### config.mk
export PLATFORM = ihp-sg13g2
export DESIGN_NAME = data_mem_ctrl
export DESIGN_NICKNAME = d
export VERILOG_FILES = /design/src/rtl/data_mem_ctrl_pkg.sv /design/src/rtl/data_mem_ctrl_load_extend.sv /design/src/rtl/data_mem_ctrl.sv
export SDC_FILE = /design/constraint.sdc
export NUM_CORES = 1
export LEC_CHECK = 0
export BUFFER_PORTS_ARGS = -buffer_cell sg13g2_buf_2
export CORE_MARGIN = 20
export CORE_UTILIZATION = 60
export DETAILED_ROUTE_END_ITERATION = 6
export GPL_TIMING_DRIVEN = 0
export PLACE_DENSITY = 0.95
export SETUP_SLACK_MARGIN = 0.1
export SYNTH_ARGS = -nofsm -noshare
export SYNTH_HDL_FRONTEND = slang
export SYNTH_SLANG_ARGS = --single-unit
### constraint.sdc
create_clock -name clk_in -period 5.4 [get_ports clk_in]
set_input_delay 0.81 -clock clk_in [delete_from_list [all_inputs] [get_ports clk_in]]
set_output_delay 0.81 -clock clk_in [all_outputs]
set_load 0.03 [all_outputs]
### src/rtl/data_mem_ctrl_pkg.sv
// Shared constants for the data-side memory controller: size codes, states,
// RAM port width.
package data_mem_ctrl_pkg;

   localparam int unsigned MEM_WIDTH = 8;

   localparam logic [2:0] WIDTH_B = 3'b001;
   localparam logic [2:0] WIDTH_H = 3'b010;
   localparam logic [2:0] WIDTH_W = 3'b100;

   typedef enum logic [1:0] {
      S_IDLE  = 2'd0,
      S_STORE = 2'd1,
      S_LOAD  = 2'd2,
      S_LWAIT = 2'd3
   } state_e;

   // Number of RAM beats for a size code; unknown codes are treated as a word.
   function automatic logic [2:0] width_bytes(input logic [2:0] code);
      case (code)
         WIDTH_B: return 3'd1;
         WIDTH_H: return 3'd2;
         default: return 3'd4;
      endcase
   endfunction

endpackage

### src/rtl/data_mem_ctrl_load_extend.sv
// Sign/zero extension of an assembled 1/2/4-byte load result.
module data_mem_ctrl_load_extend
   import data_mem_ctrl_pkg::*;
#(
   parameter int unsigned DATA_WIDTH = 32
) (
   input  logic [DATA_WIDTH-1:0] raw,
   input  logic [2:0]            width,
   input  logic                  sgn,
   output logic [DATA_WIDTH-1:0] ext_c
);

   always_comb begin
      ext_c = raw;
      case (width)
         WIDTH_B: ext_c = {{(DATA_WIDTH-8){sgn & raw[7]}},   raw[7:0]};
         WIDTH_H: ext_c = {{(DATA_WIDTH-16){sgn & raw[15]}}, raw[15:0]};
         default: ext_c = raw;
      endcase
   end

endmodule

### src/rtl/data_mem_ctrl.sv
// Data memory controller: serialises committed stores and speculative loads
// onto a byte-wide RAM port; a flush aborts loads but never stores.
module data_mem_ctrl
   import data_mem_ctrl_pkg::*;
#(
   parameter int unsigned ADDR_WIDTH = 32,
   parameter int unsigned DATA_WIDTH = 32
) (
   input  logic                  clk_in,
   input  logic                  rst_in,
   input  logic                  rdy_in,
   input  logic                  rob_rst_in,
   input  logic                  rob_datactrl_en_in,
   input  logic [ADDR_WIDTH-1:0] rob_datactrl_addr_in,
   input  logic [2:0]            rob_datactrl_width_in,
   input  logic [DATA_WIDTH-1:0] rob_datactrl_data_in,
   output logic                  datactrl_rob_en_out,
   input  logic                  lbuffer_datactrl_en_in,
   input  logic [ADDR_WIDTH-1:0] lbuffer_datactrl_addr_in,
   input  logic [2:0]            lbuffer_datactrl_width_in,
   input  logic                  lbuffer_datactrl_signed_in,
   output logic                  datactrl_lbuffer_en_out,
   output logic [DATA_WIDTH-1:0] datactrl_lbuffer_data_out,
   input  logic [7:0]            mem_din,
   output logic [7:0]            mem_dout,
   output logic [ADDR_WIDTH-1:0] mem_a,
   output logic                  mem_wr
);

   state_e                state_q, state_d;
   logic [2:0]            cnt_q, cnt_d;

   logic                  st_vld;
   logic [ADDR_WIDTH-1:0] st_addr;
   logic [2:0]            st_width;
   logic [DATA_WIDTH-1:0] st_data;
   logic                  st_clr;

   logic [ADDR_WIDTH-1:0] ld_addr;
   logic [2:0]            ld_width;
   logic                  ld_sgn;
   logic [DATA_WIDTH-1:0] ld_res, res_d, ld_fin, ld_ext_c;
   logic                  ld_accept;

   logic [ADDR_WIDTH-1:0] mem_a_d;
   logic [7:0]            mem_dout_d;
   logic                  mem_wr_d, rob_done_d, lb_done_d;
   logic [DATA_WIDTH-1:0] lb_data_d;

   logic [2:0]            st_n, ld_n;

   assign st_n = width_bytes(st_width);
   assign ld_n = width_bytes(ld_width);

   // Final load word: earlier bytes from ld_res, last byte straight off mem_din.
   always_comb begin
      ld_fin = ld_res;
      ld_fin[{2'(ld_n - 3'd1), 3'b000} +: MEM_WIDTH] = mem_din;
   end

   data_mem_ctrl_load_extend #(.DATA_WIDTH(DATA_WIDTH)) u_load_extend (
      .raw   (ld_fin),
      .width (ld_width),
      .sgn   (ld_sgn),
      .ext_c (ld_ext_c)
   );

   // Next state and next registered outputs.
   always_comb begin
      state_d    = state_q;
      cnt_d      = cnt_q;
      st_clr     = 1'b0;
      ld_accept  = 1'b0;
      mem_a_d    = mem_a;
      mem_dout_d = '0;
      mem_wr_d   = 1'b0;
      rob_done_d = 1'b0;
      lb_done_d  = 1'b0;
      lb_data_d  = datactrl_lbuffer_data_out;
      res_d      = ld_res;
      case (state_q)
         S_IDLE: begin
            cnt_d = 3'd0;
            if (st_vld || rob_datactrl_en_in) begin
               state_d = S_STORE;
            end else if (lbuffer_datactrl_en_in && !rob_rst_in) begin
               state_d   = S_LOAD;
               ld_accept = 1'b1;
            end
         end
         S_STORE: begin
            if (cnt_q == st_n) begin
               // Re-arbitrate on the done edge so back-to-back requests see no bubble.
               rob_done_d = 1'b1;
               st_clr     = 1'b1;
               cnt_d      = 3'd0;
               if (rob_datactrl_en_in) begin
                  state_d = S_STORE;
               end else if (lbuffer_datactrl_en_in && !rob_rst_in) begin
                  state_d   = S_LOAD;
                  ld_accept = 1'b1;
               end else begin
                  state_d = S_IDLE;
               end
            end else begin
               mem_a_d    = st_addr + ADDR_WIDTH'(cnt_q);
               mem_dout_d = st_data[{cnt_q[1:0], 3'b000} +: MEM_WIDTH];
               mem_wr_d   = 1'b1;
               cnt_d      = cnt_q + 3'd1;
            end
         end
         S_LOAD: begin
            if (rob_rst_in) begin
               state_d = S_IDLE;
               cnt_d   = 3'd0;
            end else begin
               // Read data trails the issued address by two edges.
               if (cnt_q >= 3'd2) begin
                  res_d[{2'(cnt_q - 3'd2), 3'b000} +: MEM_WIDTH] = mem_din;
               end
               if (cnt_q < ld_n) begin
                  mem_a_d = ld_addr + ADDR_WIDTH'(cnt_q);
                  cnt_d   = cnt_q + 3'd1;
               end else begin
                  state_d = S_LWAIT;
               end
            end
         end
         S_LWAIT: begin
            cnt_d = 3'd0;
            if (rob_rst_in) begin
               state_d = S_IDLE;
            end else begin
               res_d     = ld_fin;
               lb_data_d = ld_ext_c;
               lb_done_d = 1'b1;
               // The load buffer still holds its request this cycle; only a store may start.
               state_d   = (st_vld || rob_datactrl_en_in) ? S_STORE : S_IDLE;
            end
         end
         default: state_d = S_IDLE;
      endcase
   end

   always_ff @(posedge clk_in or negedge rst_in) begin
      if (!rst_in) begin
         state_q                   <= S_IDLE;
         cnt_q                     <= 3'd0;
         ld_res                    <= '0;
         mem_a                     <= '0;
         mem_dout                  <= '0;
         mem_wr                    <= 1'b0;
         datactrl_rob_en_out       <= 1'b0;
         datactrl_lbuffer_en_out   <= 1'b0;
         datactrl_lbuffer_data_out <= '0;
      end else if (rdy_in) begin
         state_q                   <= state_d;
         cnt_q                     <= cnt_d;
         ld_res                    <= res_d;
         mem_a                     <= mem_a_d;
         mem_dout                  <= mem_dout_d;
         mem_wr                    <= mem_wr_d;
         datactrl_rob_en_out       <= rob_done_d;
         datactrl_lbuffer_en_out   <= lb_done_d;
         datactrl_lbuffer_data_out <= lb_data_d;
      end else begin
         mem_wr   <= 1'b0;
         mem_dout <= '0;
      end
   end

   // One-entry store latch; a new capture takes priority over the clear.
   always_ff @(posedge clk_in or negedge rst_in) begin
      if (!rst_in) begin
         st_vld   <= 1'b0;
         st_addr  <= '0;
         st_width <= '0;
         st_data  <= '0;
      end else if (rdy_in) begin
         if (rob_datactrl_en_in) begin
            st_vld   <= 1'b1;
            st_addr  <= rob_datactrl_addr_in;
            st_width <= rob_datactrl_width_in;
            st_data  <= rob_datactrl_data_in;
         end else if (st_clr) begin
            st_vld <= 1'b0;
         end
      end
   end

   always_ff @(posedge clk_in or negedge rst_in) begin
      if (!rst_in) begin
         ld_addr  <= '0;
         ld_width <= '0;
         ld_sgn   <= 1'b0;
      end else if (rdy_in && ld_accept) begin
         ld_addr  <= lbuffer_datactrl_addr_in;
         ld_width <= lbuffer_datactrl_width_in;
         ld_sgn   <= lbuffer_datactrl_signed_in;
      end
   end

   a_single_store: assert property (@(posedge clk_in) disable iff (!rst_in)
      (rdy_in && rob_datactrl_en_in) |-> (!st_vld || st_clr));

endmodule

==> impl_metrics.env, run 1 <==
export IMPL_synth_area_leaders="dfrbpq_1 56%, mux2_1 17%, nand2_1 3.0%"
export IMPL_ir_drop_mv=4.63
export IMPL_cp_start_kind="flip-flop"
export IMPL_hold_violations=0
export IMPL_dr_pass1_iters=4
export IMPL_finalWorstSetupSlack_ns=2.72
export IMPL_outcome="completed"
export IMPL_layout_commonest_cell="dfrbpq_1"
export IMPL_die_w_um=213
export IMPL_fin_area_mm2=0.0217
export IMPL_antenna_found_initial=0
export IMPL_core_area_mm2=0.0294
export IMPL_area_delta_synth_final_pct=20.0
export IMPL_hp_class="flip-flop to flip-flop"
export IMPL_hold_buffers=0
export IMPL_postCtsSetupBuffers=0
export IMPL_holdPathEnd="mem_a[10]"
export IMPL_power_density_mw_per_mm2=260
export IMPL_synth_simple_gate_area_frac=0.110
export IMPL_drv_fanout=0
export IMPL_syn_nets=987
export IMPL_grt_pass1_vias=7896
export IMPL_drt_wl_total_um=41100
export IMPL_drt_initial_drc_count=636
export IMPL_rr_startpoint="state_q[1]"
export IMPL_synth_area_mm2=0.0180
export IMPL_synth_seq_area_share=0.565
export IMPL_rsz0062_at_grt="no"
export IMPL_ys_types=35
export IMPL_cts_htree_levels=2
export IMPL_regToRegSetupSlack_ns=2.72
export IMPL_cpPeakStageDelay_ns=0.27
export IMPL_clkLatencyLatePin_ns=0.30
export IMPL_dpl_cell_area_mm2=0.0203
export IMPL_slew_violations=0
export IMPL_route_vias_total=7776
export IMPL_route_metal3_wl_um=18400
export IMPL_crit_family="buffers and inverters"
export IMPL_overflow=0
export IMPL_max_clock_path_buffers=3
export IMPL_relSlewSlack=0.836
export IMPL_period_minus_slack_ns=2.68
export IMPL_path_class="flip-flop to flip-flop"
export IMPL_grt_max_degree=9
export IMPL_muxShareOfSynthArea=0.188
export IMPL_die_h_um=213
export IMPL_max_freq_ghz=0.373
export IMPL_io_pins=192
export IMPL_post_cts_resized=0
export IMPL_holdPathStages=2
export IMPL_post_route_drc_count=0
export IMPL_endpoint_kind="flip-flop"
export IMPL_syn_inst=870
export IMPL_ant_nets=0
export IMPL_worstMarginPinSlew_ns=0.411
export IMPL_gp_congestion=0.557
export IMPL_die_area_mm2=0.0456
export IMPL_fin_nets=1281
export IMPL_syn_avg_cell_area_um2=20.7
export IMPL_cp_common_cell="buf_1"
export IMPL_worstPathArrival_ns=2.84
export IMPL_metal4RoutedLength_um=1740
export IMPL_leakage_nw=661
export IMPL_top_layer="Metal5"
export IMPL_required_ns=5.56
export IMPL_portBuffers=182
export IMPL_grt_use_total=0.119
export IMPL_synth_area_leader_cell="dfrbpq_1"
export IMPL_path_clk_slew_ns=0.03
export IMPL_fin_worst_skew_ns=0.00857
export IMPL_period_share=0.497
export IMPL_cts_tree="done"
export IMPL_r2r_end="mem_a[15]"
export IMPL_synth_compound_area_share=0.0679
export IMPL_synth_top_area_share=0.565
export IMPL_clock_sinks=208
export IMPL_r2r_cells=15
export IMPL_wl_per_cell_um=35.3
export IMPL_synth_comb_area_leader="multiplexers"
export IMPL_dp_hpwl_um=32000
export IMPL_cp_slowest_cell="o21ai_1"
export IMPL_n_tap_cell=0
export IMPL_worstPathMaxFanout=8
export IMPL_drt_vias_per_instance=6.68
export IMPL_ys_seq_elements=208
export IMPL_place_ws_ns=2.66
export IMPL_crit_chain="buf_8 > buf_1 > nor2b_1 > buf_4 > buf_1 > mux2_1 > nor2b_2 > a221oi_1 > buf_4 > o21ai_1 > buf_8 > buf_1 > nor2_1 > xnor2_1 > a221oi_1"
export IMPL_synth_xor_xnor_area_share=0.0257
export IMPL_initial_utilization=0.614
export IMPL_layout_common_cells="208 x dfrbpq_1, 189 x buf_2, 169 x mux2_1"
export IMPL_cap_violations=0
export IMPL_cts_made_buffers=31
export IMPL_fin_tns_setup_ns=0
export IMPL_drive_gt1_frac=0.208
export IMPL_wl_metal2_um=20800
export IMPL_critPathBufInv=7
export IMPL_antenna_cells=0
export IMPL_yosysWarnings=1
export IMPL_grt_pass1_wl_um=60500
export IMPL_finalSetupViolCount=0
export IMPL_min_from="mem_a[10]"
export IMPL_clock_root_buffer="buf_8"
export IMPL_num_rows=45
## worst max-delay path by stage
stage | startpoint | end | slack (ns) | cells after the start
finish | state_q[1] | mem_a[15] | 2.72 | 15
global route | state_q[1] | mem_a[15] | 2.53 | 15
CTS | state_q[1] | mem_a[15] | 2.74 | 15
detailed placement | rdy_in | mem_a[20] | 2.66 | 12
global placement | rst_in | datactrl_lbuffer_data_out[1] | 1.89 | 1
floorplan | rdy_in | ld_width[0] | 3.44 | 7
## synthesized netlist by cell type
| master | count |
|---|---|
| buf_4 | 4 |
| nand2_1 | 75 |
| xor2_1 | 10 |
| a22oi_1 | 21 |
| xnor2_1 | 22 |
| nor3_2 | 2 |
| or4_1 | 2 |
| a221oi_1 | 5 |
| buf_1 | 50 |
| nor3_1 | 14 |
| nand3_1 | 15 |
| nand4_1 | 2 |
| or3_1 | 4 |
| mux2_2 | 1 |
| nor4_1 | 4 |
| buf_2 | 7 |
| and2_1 | 15 |
| o21ai_1 | 54 |
| mux4_1 | 8 |
| and4_1 | 2 |
| nor2b_1 | 13 |
| nand2b_1 | 9 |
| nor2b_2 | 2 |
| mux2_1 | 169 |
| or2_1 | 5 |
| buf_8 | 3 |
| a21oi_1 | 48 |
| inv_1 | 35 |
| buf_16 | 1 |
| nand2b_2 | 1 |
| nor2_1 | 47 |
| and3_1 | 3 |
| dfrbpq_1 | 208 |
| nor4_2 | 6 |
| nand3b_1 | 3 |
## power breakdown
group | switching (mW) | internal [mW]
clock | 0.435 | 0.816
sequential | 0.181 | 2.71
combinational | 0.844 | 0.646
total | 1.46 | 4.18
## stage by stage
step	hold WS, ns	power, mW	cells	util
2_1_floorplan	0.278	3.83	870	-
3_3_place_gp	0.271	4.27	1052	0.670
3_5_place_dp	0.275	4.37	1131	0.690
4_1_cts	0.283	5.63	1164	0.737
5_1_grt	0.289	5.83	1164	0.737
6_report	0.281	5.64	1164	0.737
## state kept, by name, summed over array words and instances, names as in the netlist, 2 cells and up
signal                     cells
st_data                       32
ld_res                        24
st_addr                       32
ld_addr                       32
datactrl_lbuffer_data_out     32
ld_width                       3
mem_dout                       8
state_q                        2
cnt_q                          3
st_width                       3
mem_a                         32
## routing by layer
metal   vias up  GRT usage
Metal1     3784          -
Metal2     3685      0.294
Metal3      301      0.188
Metal4        6    0.00363
Metal5        -          0
## layout make-up
class / instances / area, µm²
Fill cell: 1192 / 7730
Multi-Input combinational cell: 562 / 7070
Sequential cell: 208 / 10200
Timing Repair Buffer: 261 / 2220
Inverter: 35 / 191
Clock buffer: 33 / 1390
Buffer: 65 / 601
## cell families after synthesis
group,count (synthesis)
AO/OA/AOI/OAI,128
XOR/XNOR,32
buffers and inverters,100
flip-flops,208
multiplexers,178
AND/OR/NAND/NOR,224
## tightest hold or removal path, delay by kind of cell (launching register included)
kind | cells | cell delay [ns]
compound gates | 1 | 0.04
simple gates | 1 | 0.04
flops | 1 | 0.18
(Power assumes the default switching activity.)
==> run 2: changes to the inputs <==
- CORE_UTILIZATION: 60 -> 50
- PLACE_DENSITY: 0.95 -> 0.87
- clock period: 5.4 -> 2.2 ns (I/O delays scaled with it)
==> impl_metrics.env, run 2 (synthesis gave the netlist of run 1 again) <==
export IMPL_cts_made_buffers=31
export IMPL_cp_start_kind="flip-flop"
export IMPL_power_density_mw_per_mm2=633
export IMPL_fin_nets=1302
export IMPL_io_pins=192
export IMPL_drt_initial_drc_count=376
export IMPL_drive_gt1_frac=0.241
export IMPL_die_h_um=230
export IMPL_rr_startpoint="state_q[0]"
export IMPL_grt_pass1_wl_um=62100
export IMPL_cts_htree_levels=2
export IMPL_die_w_um=230
export IMPL_grt_pass1_vias=8133
export IMPL_dp_hpwl_um=32700
export IMPL_period_minus_slack_ns=2.04
export IMPL_antenna_found_initial=0
export IMPL_clkLatencyLatePin_ns=0.30
export IMPL_outcome="completed"
export IMPL_layout_common_cells="207 x dfrbpq_1, 200 x buf_2, 169 x mux2_1"
export IMPL_crit_family="buffers and inverters"
export IMPL_r2r_cells=17
export IMPL_required_ns=2.38
export IMPL_post_route_drc_count=0
export IMPL_final_cell_count_no_fill=1185
export IMPL_startpoint="state_q[0]"
export IMPL_fin_area_mm2=0.0222
export IMPL_path_class="flip-flop to flip-flop"
export IMPL_cp_slowest_cell="dfrbpq_1"
export IMPL_ir_drop_mv=7.78
export IMPL_hp_class="input pin to flip-flop"
export IMPL_critPathBufInv=9
export IMPL_hold_buffers=0
export IMPL_cap_violations=0
export IMPL_grt_use_total=0.104
export IMPL_relSlewSlack=0.850
export IMPL_ant_nets=0
export IMPL_rsz0062_at_grt="no"
export IMPL_holdPathStages=3
export IMPL_worstPathMaxFanout=8
export IMPL_area_delta_synth_final_pct=23.1
export IMPL_slew_violations=0
export IMPL_gp_congestion=0.549
export IMPL_dpl_cell_area_mm2=0.0203
export IMPL_finalSetupViolCount=0
export IMPL_grt_max_degree=9
export IMPL_layout_commonest_cell="dfrbpq_1"
export IMPL_wl_per_cell_um=35.4
export IMPL_leakage_nw=988
export IMPL_fillCellCount=1631
export IMPL_period_share=0.929
export IMPL_cts_tree="done"
export IMPL_min_from="lbuffer_datactrl_addr_in[18]"
export IMPL_crit_chain="buf_16 > nand2b_2 > buf_8 > buf_16 > mux2_1 > buf_8 > nor2b_2 > a221oi_1 > buf_4 > o21ai_1 > buf_4 > buf_8 > buf_16 > buf_2 > o21ai_1 > a21oi_1 > or4_1"
export IMPL_cp_depth=17
export IMPL_drt_wl_total_um=42000
export IMPL_fin_tns_setup_ns=0
export IMPL_fin_worst_skew_ns=0.0121
export IMPL_num_rows=49
export IMPL_clock_sinks=208
export IMPL_path_clk_slew_ns=0.03
export IMPL_max_clock_path_buffers=3
export IMPL_die_area_mm2=0.0529
export IMPL_max_freq_ghz=0.489
export IMPL_worstPathArrival_ns=2.22
export IMPL_portBuffers=182
export IMPL_drt_vias_per_instance=6.43
export IMPL_dr_pass1_iters=5
export IMPL_initial_utilization=0.514
export IMPL_cpPeakStageDelay_ns=0.21
export IMPL_route_vias_total=7623
export IMPL_clock_root_buffer="buf_8"
export IMPL_n_tap_cell=0
export IMPL_dp_cells=1131
export IMPL_overflow=0
export IMPL_worstMarginPinSlew_ns=0.376
export IMPL_antenna_cells=0
export IMPL_fin_util=0.633
export IMPL_core_area_mm2=0.0351
export IMPL_drv_fanout=0
export IMPL_hold_violations=0
export IMPL_endpoint_kind="flip-flop"
[run 2: changes by cell type in the layout (fill, tap and decap cells not counted), moves of 2 or more]
cell / before / now
nor2_1: 47 / 45
buf_16: 29 / 33
buf_4: 4 / 17
nor2b_1: 13 / 10
buf_8: 8 / 14
nor2_2: 0 / 2
buf_2: 189 / 200
buf_1: 129 / 116
nor2b_2: 2 / 5
[run 2: worst min-delay path, stage by stage]
cell,delay [ns]
buf_2,0.06
nand2_1,0.03
o21ai_1,0.04
[run 2: what timing repair did]
action / in CTS / in global routing
pin swaps: 8 / 13
resized for setup: 45 / 28
setup buffers: 15 / 6
endpoints found under the setup margin: 70 / 56
[run 2: layout make-up]
type,instances,area [µm²],share of cell area
Sequential cell,208,10200,0.459
Multi-Input combinational cell,562,7110,0.320
Timing Repair Buffer,282,2690,0.121
Clock buffer,33,1390,0.0625
Buffer,65,650,0.0292
Inverter,35,192,0.00866
[run 2: routing by layer]
| metal | vias up | GRT usage | wire [µm] |
|---|---|---|---|
| Metal2 | 3546 | 0.253 | 21300 |
| Metal1 | 3828 | - | - |
| Metal4 | 0 | 0.00459 | 1770 |
| Metal3 | 249 | 0.169 | 18900 |
| Metal5 | - | 0 | 0 |
[run 2: worst paths after layout]
kind                                     to  slack, ns
worst min register to register    mem_a[13]       0.28
min in group asynchronous       st_data[27]       0.56
max in group asynchronous       ld_addr[26]       0.71
worst max-delay path              mem_a[27]       0.16
worst max register to register    mem_a[27]       0.16
worst min-delay path            ld_addr[18]       0.19
[run 2: per-stage QoR]
step	setup WS [ns]	power, mW	hold WS [ns]
after floorplan	0.490	9.41	0.278
after global placement	-0.873	10.5	0.272
after detailed placement	-0.621	10.8	0.275
after CTS	0.0979	14.0	0.172
after global routing	0.0656	14.6	0.178
final	0.155	14.1	0.193
[run 2: report_power, final]
group          internal, mW  switching [mW]
Combinational          1.79            2.08
Clock                  2.00            1.08
Sequential             6.66           0.451
==> run 3: changes to the inputs <==
- CORE_UTILIZATION: 50 -> 51
- PLACE_DENSITY: 0.87 -> 0.88
- SYNTH_HIERARCHICAL: not set -> 1
==> impl_metrics.env, run 3 <==
export IMPL_outcome="completed"
export IMPL_path_clk_slew_ns=0.03
export IMPL_seqPwrFrac=0.533
export IMPL_drt_wl_total_um=41900
export IMPL_dpl_cell_area_mm2=0.0214
export IMPL_overflow=0
export IMPL_yosysMostFrequentCell="mux2_1"
export IMPL_portBuffers=182
export IMPL_relSlewSlack=0.845
export IMPL_max_clock_path_buffers=3
export IMPL_fin_tns_setup_ns=0
export IMPL_min_from="rob_datactrl_addr_in[25]"
export IMPL_cap_violations=0
export IMPL_ys_seq_elements=216
export IMPL_dp_cells=1153
export IMPL_yosysWarnings=4
export IMPL_p_int_mw=10.4
export IMPL_p_sw_mw=3.30
export IMPL_rsz0062_at_grt="no"
export IMPL_fin_nets=1305
export IMPL_die_area_mm2=0.0548
export IMPL_antenna_cells=0
export IMPL_pwr_share_clk=0.227
export IMPL_route_vias_total=7617
export IMPL_synth_seq_area_share=0.551
export IMPL_ant_nets=0
export IMPL_ys_top_cells_by_count="221 x mux2_1, 216 x dfrbpq_1, 81 x nand2_1"
export IMPL_clock_root_buffer="buf_8"
export IMPL_power_frac_comb=0.241
export IMPL_syn_inst=896
export IMPL_required_ns=2.37
export IMPL_finalSetupViolCount=0
export IMPL_n_tap_cell=0
export IMPL_metal4RoutedLength_um=1220
export IMPL_path_class="flip-flop to flip-flop"
export IMPL_seq_area_mm2=0.0106
export IMPL_synthFlopType="dfrbpq_1"
export IMPL_worstPathArrival_ns=2.14
export IMPL_max_freq_ghz=0.508
export IMPL_cts_tree="done"
export IMPL_ir_drop_mv=9.52
export IMPL_drt_initial_drc_count=491
export IMPL_power_density_mw_per_mm2=598
export IMPL_dp_hpwl_um=33500
export IMPL_regToRegSetupSlack_ns=0.23
export IMPL_gp_congestion=0.557
export IMPL_clkLatencyLatePin_ns=0.30
export IMPL_multi_input_area_mm2=0.00780
export IMPL_core_area_mm2=0.0366
export IMPL_syn_avg_cell_area_um2=21.4
export IMPL_fin_util=0.626
export IMPL_synth_area_mm2=0.0192
export IMPL_dr_pass1_iters=4
export IMPL_antenna_found_initial=0
export IMPL_drive_gt1_frac=0.230
export IMPL_period_minus_slack_ns=1.97
export IMPL_cts_htree_levels=2
export IMPL_worstPathMaxFanout=8
export IMPL_clock_sinks=216
export IMPL_switching_share=0.241
export IMPL_drt_vias_per_instance=6.42
export IMPL_initial_utilization=0.525
export IMPL_worstMarginPinSlew_ns=0.388
export IMPL_hold_violations=0
export IMPL_die_w_um=234
export IMPL_final_cell_count_no_fill=1187
export IMPL_io_pins=192
export IMPL_grt_max_degree=9
export IMPL_die_h_um=234
export IMPL_cts_made_buffers=32
export IMPL_grt_pass1_vias=8132
export IMPL_wl_metal2_um=20900
export IMPL_drv_fanout=0
export IMPL_layout_common_cells="221 x mux2_1, 216 x dfrbpq_1, 209 x buf_2"
export IMPL_fin_area_mm2=0.0229
export IMPL_wl_per_cell_um=35.3
export IMPL_ys_types=37
export IMPL_synth_area_leader_cell="dfrbpq_1"
export IMPL_route_metal3_wl_um=19700
export IMPL_area_delta_synth_final_pct=19.1
export IMPL_rr_startpoint="state_q[1]"
export IMPL_grt_pass1_wl_um=62200
export IMPL_grt_use_total=0.0996
export IMPL_layout_commonest_cell="mux2_1"
export IMPL_synth_area_leaders="dfrbpq_1 55%, mux2_1 21%, nand2_1 3.1%"
export IMPL_post_route_drc_count=0
export IMPL_slew_violations=0
export IMPL_syn_nets=1013
export IMPL_synth_top_area_share=0.551
export IMPL_fillCellCount=1753
export IMPL_cp_start_kind="flip-flop"
export IMPL_leakage_nw=1030
export IMPL_power_total_mw=13.7
export IMPL_period_share=0.896
export IMPL_endpoint_kind="flip-flop"
export IMPL_hp_class="input pin to flip-flop"
export IMPL_startpoint="state_q[1]"
export IMPL_fin_worst_skew_ns=0.00449
export IMPL_num_rows=50
[run 3: changes by cell type in the layout (fill, tap and decap cells not counted), moves of 9 or more]
cell	change
a21o_1	+32
a21oi_1	-34
a22oi_1	-15
buf_2	+9
dfrbpq_1	+9
mux2_1	+52
nor2_1	-20
o21ai_1	-9
[run 3: critical path, stage by stage (launching register included)]
cell and delay (ns):
dfrbpq_1 0.21, nor2b_2 0.17, mux2_1 0.19, a221oi_1 0.13
buf_1 0.16, o21ai_1 0.09, buf_2 0.13, buf_2 0.12
buf_1 0.17, nor4_1 0.19, xor2_1 0.16, a22oi_1 0.07
o21ai_1 0.05
[run 3: path summary, 6_finish.rpt]
check,endpoint,cells after the start
min in group asynchronous,st_data[2],3
worst min register to register,mem_a[10],2
worst min-delay path,st_addr[25],2
worst max register to register,mem_a[13],12
worst max-delay path,mem_a[13],12
max in group asynchronous,st_addr[17],6
[run 3: power by group through the flow]
stage               Combinational, mW  Clock, mW  Sequential, mW
floorplan                        1.85          0            7.57
global placement                 3.06          0            7.34
detailed placement               3.24          0            7.33
CTS                              3.27       3.12            7.29
global route                     3.55       3.26            7.38
finish                           3.29       3.11            7.29
[run 3: cell type report]
class,count,area share
Buffer,72,0.0295
Clock buffer,33,0.0607
Inverter,34,0.00817
Multi-Input combinational cell,574,0.341
Sequential cell,216,0.462
Timing Repair Buffer,258,0.0984
[run 3: logic make-up (layout without fill, tap and decap cells)]
group | Yosys count | in the layout | synth area share
xor+xnor | 39 | 39 | 0.0295
mux | 230 | 230 | 0.226
compound gates | 102 | 102 | 0.0565
flops | 216 | 216 | 0.551
buf+inv | 106 | 397 | 0.0446
simple gates | 203 | 203 | 0.0929
[run 3: stage by stage]
step	hold slack, ns	worst slack [ns]
finish	0.219	0.230
global placement	0.271	-0.947
CTS	0.197	0.0550
global route	0.186	0.102
detailed placement	0.278	-0.149
floorplan	0.285	0.608
[run 3: timing repair]
item                                   in CTS  in global routing
endpoints found under the hold margin       0                  0
hold buffers                                0                  0
gates resized for setup                     9                 16
setup buffers                               0                  1
setup endpoints to repair                  36                 75
[run 3: per-layer routing]
layer	share of wire	GRT usage
Metal4	0.029	0.00312
Metal5	0.00021	0
Metal2	0.50	0.236
Metal3	0.47	0.167
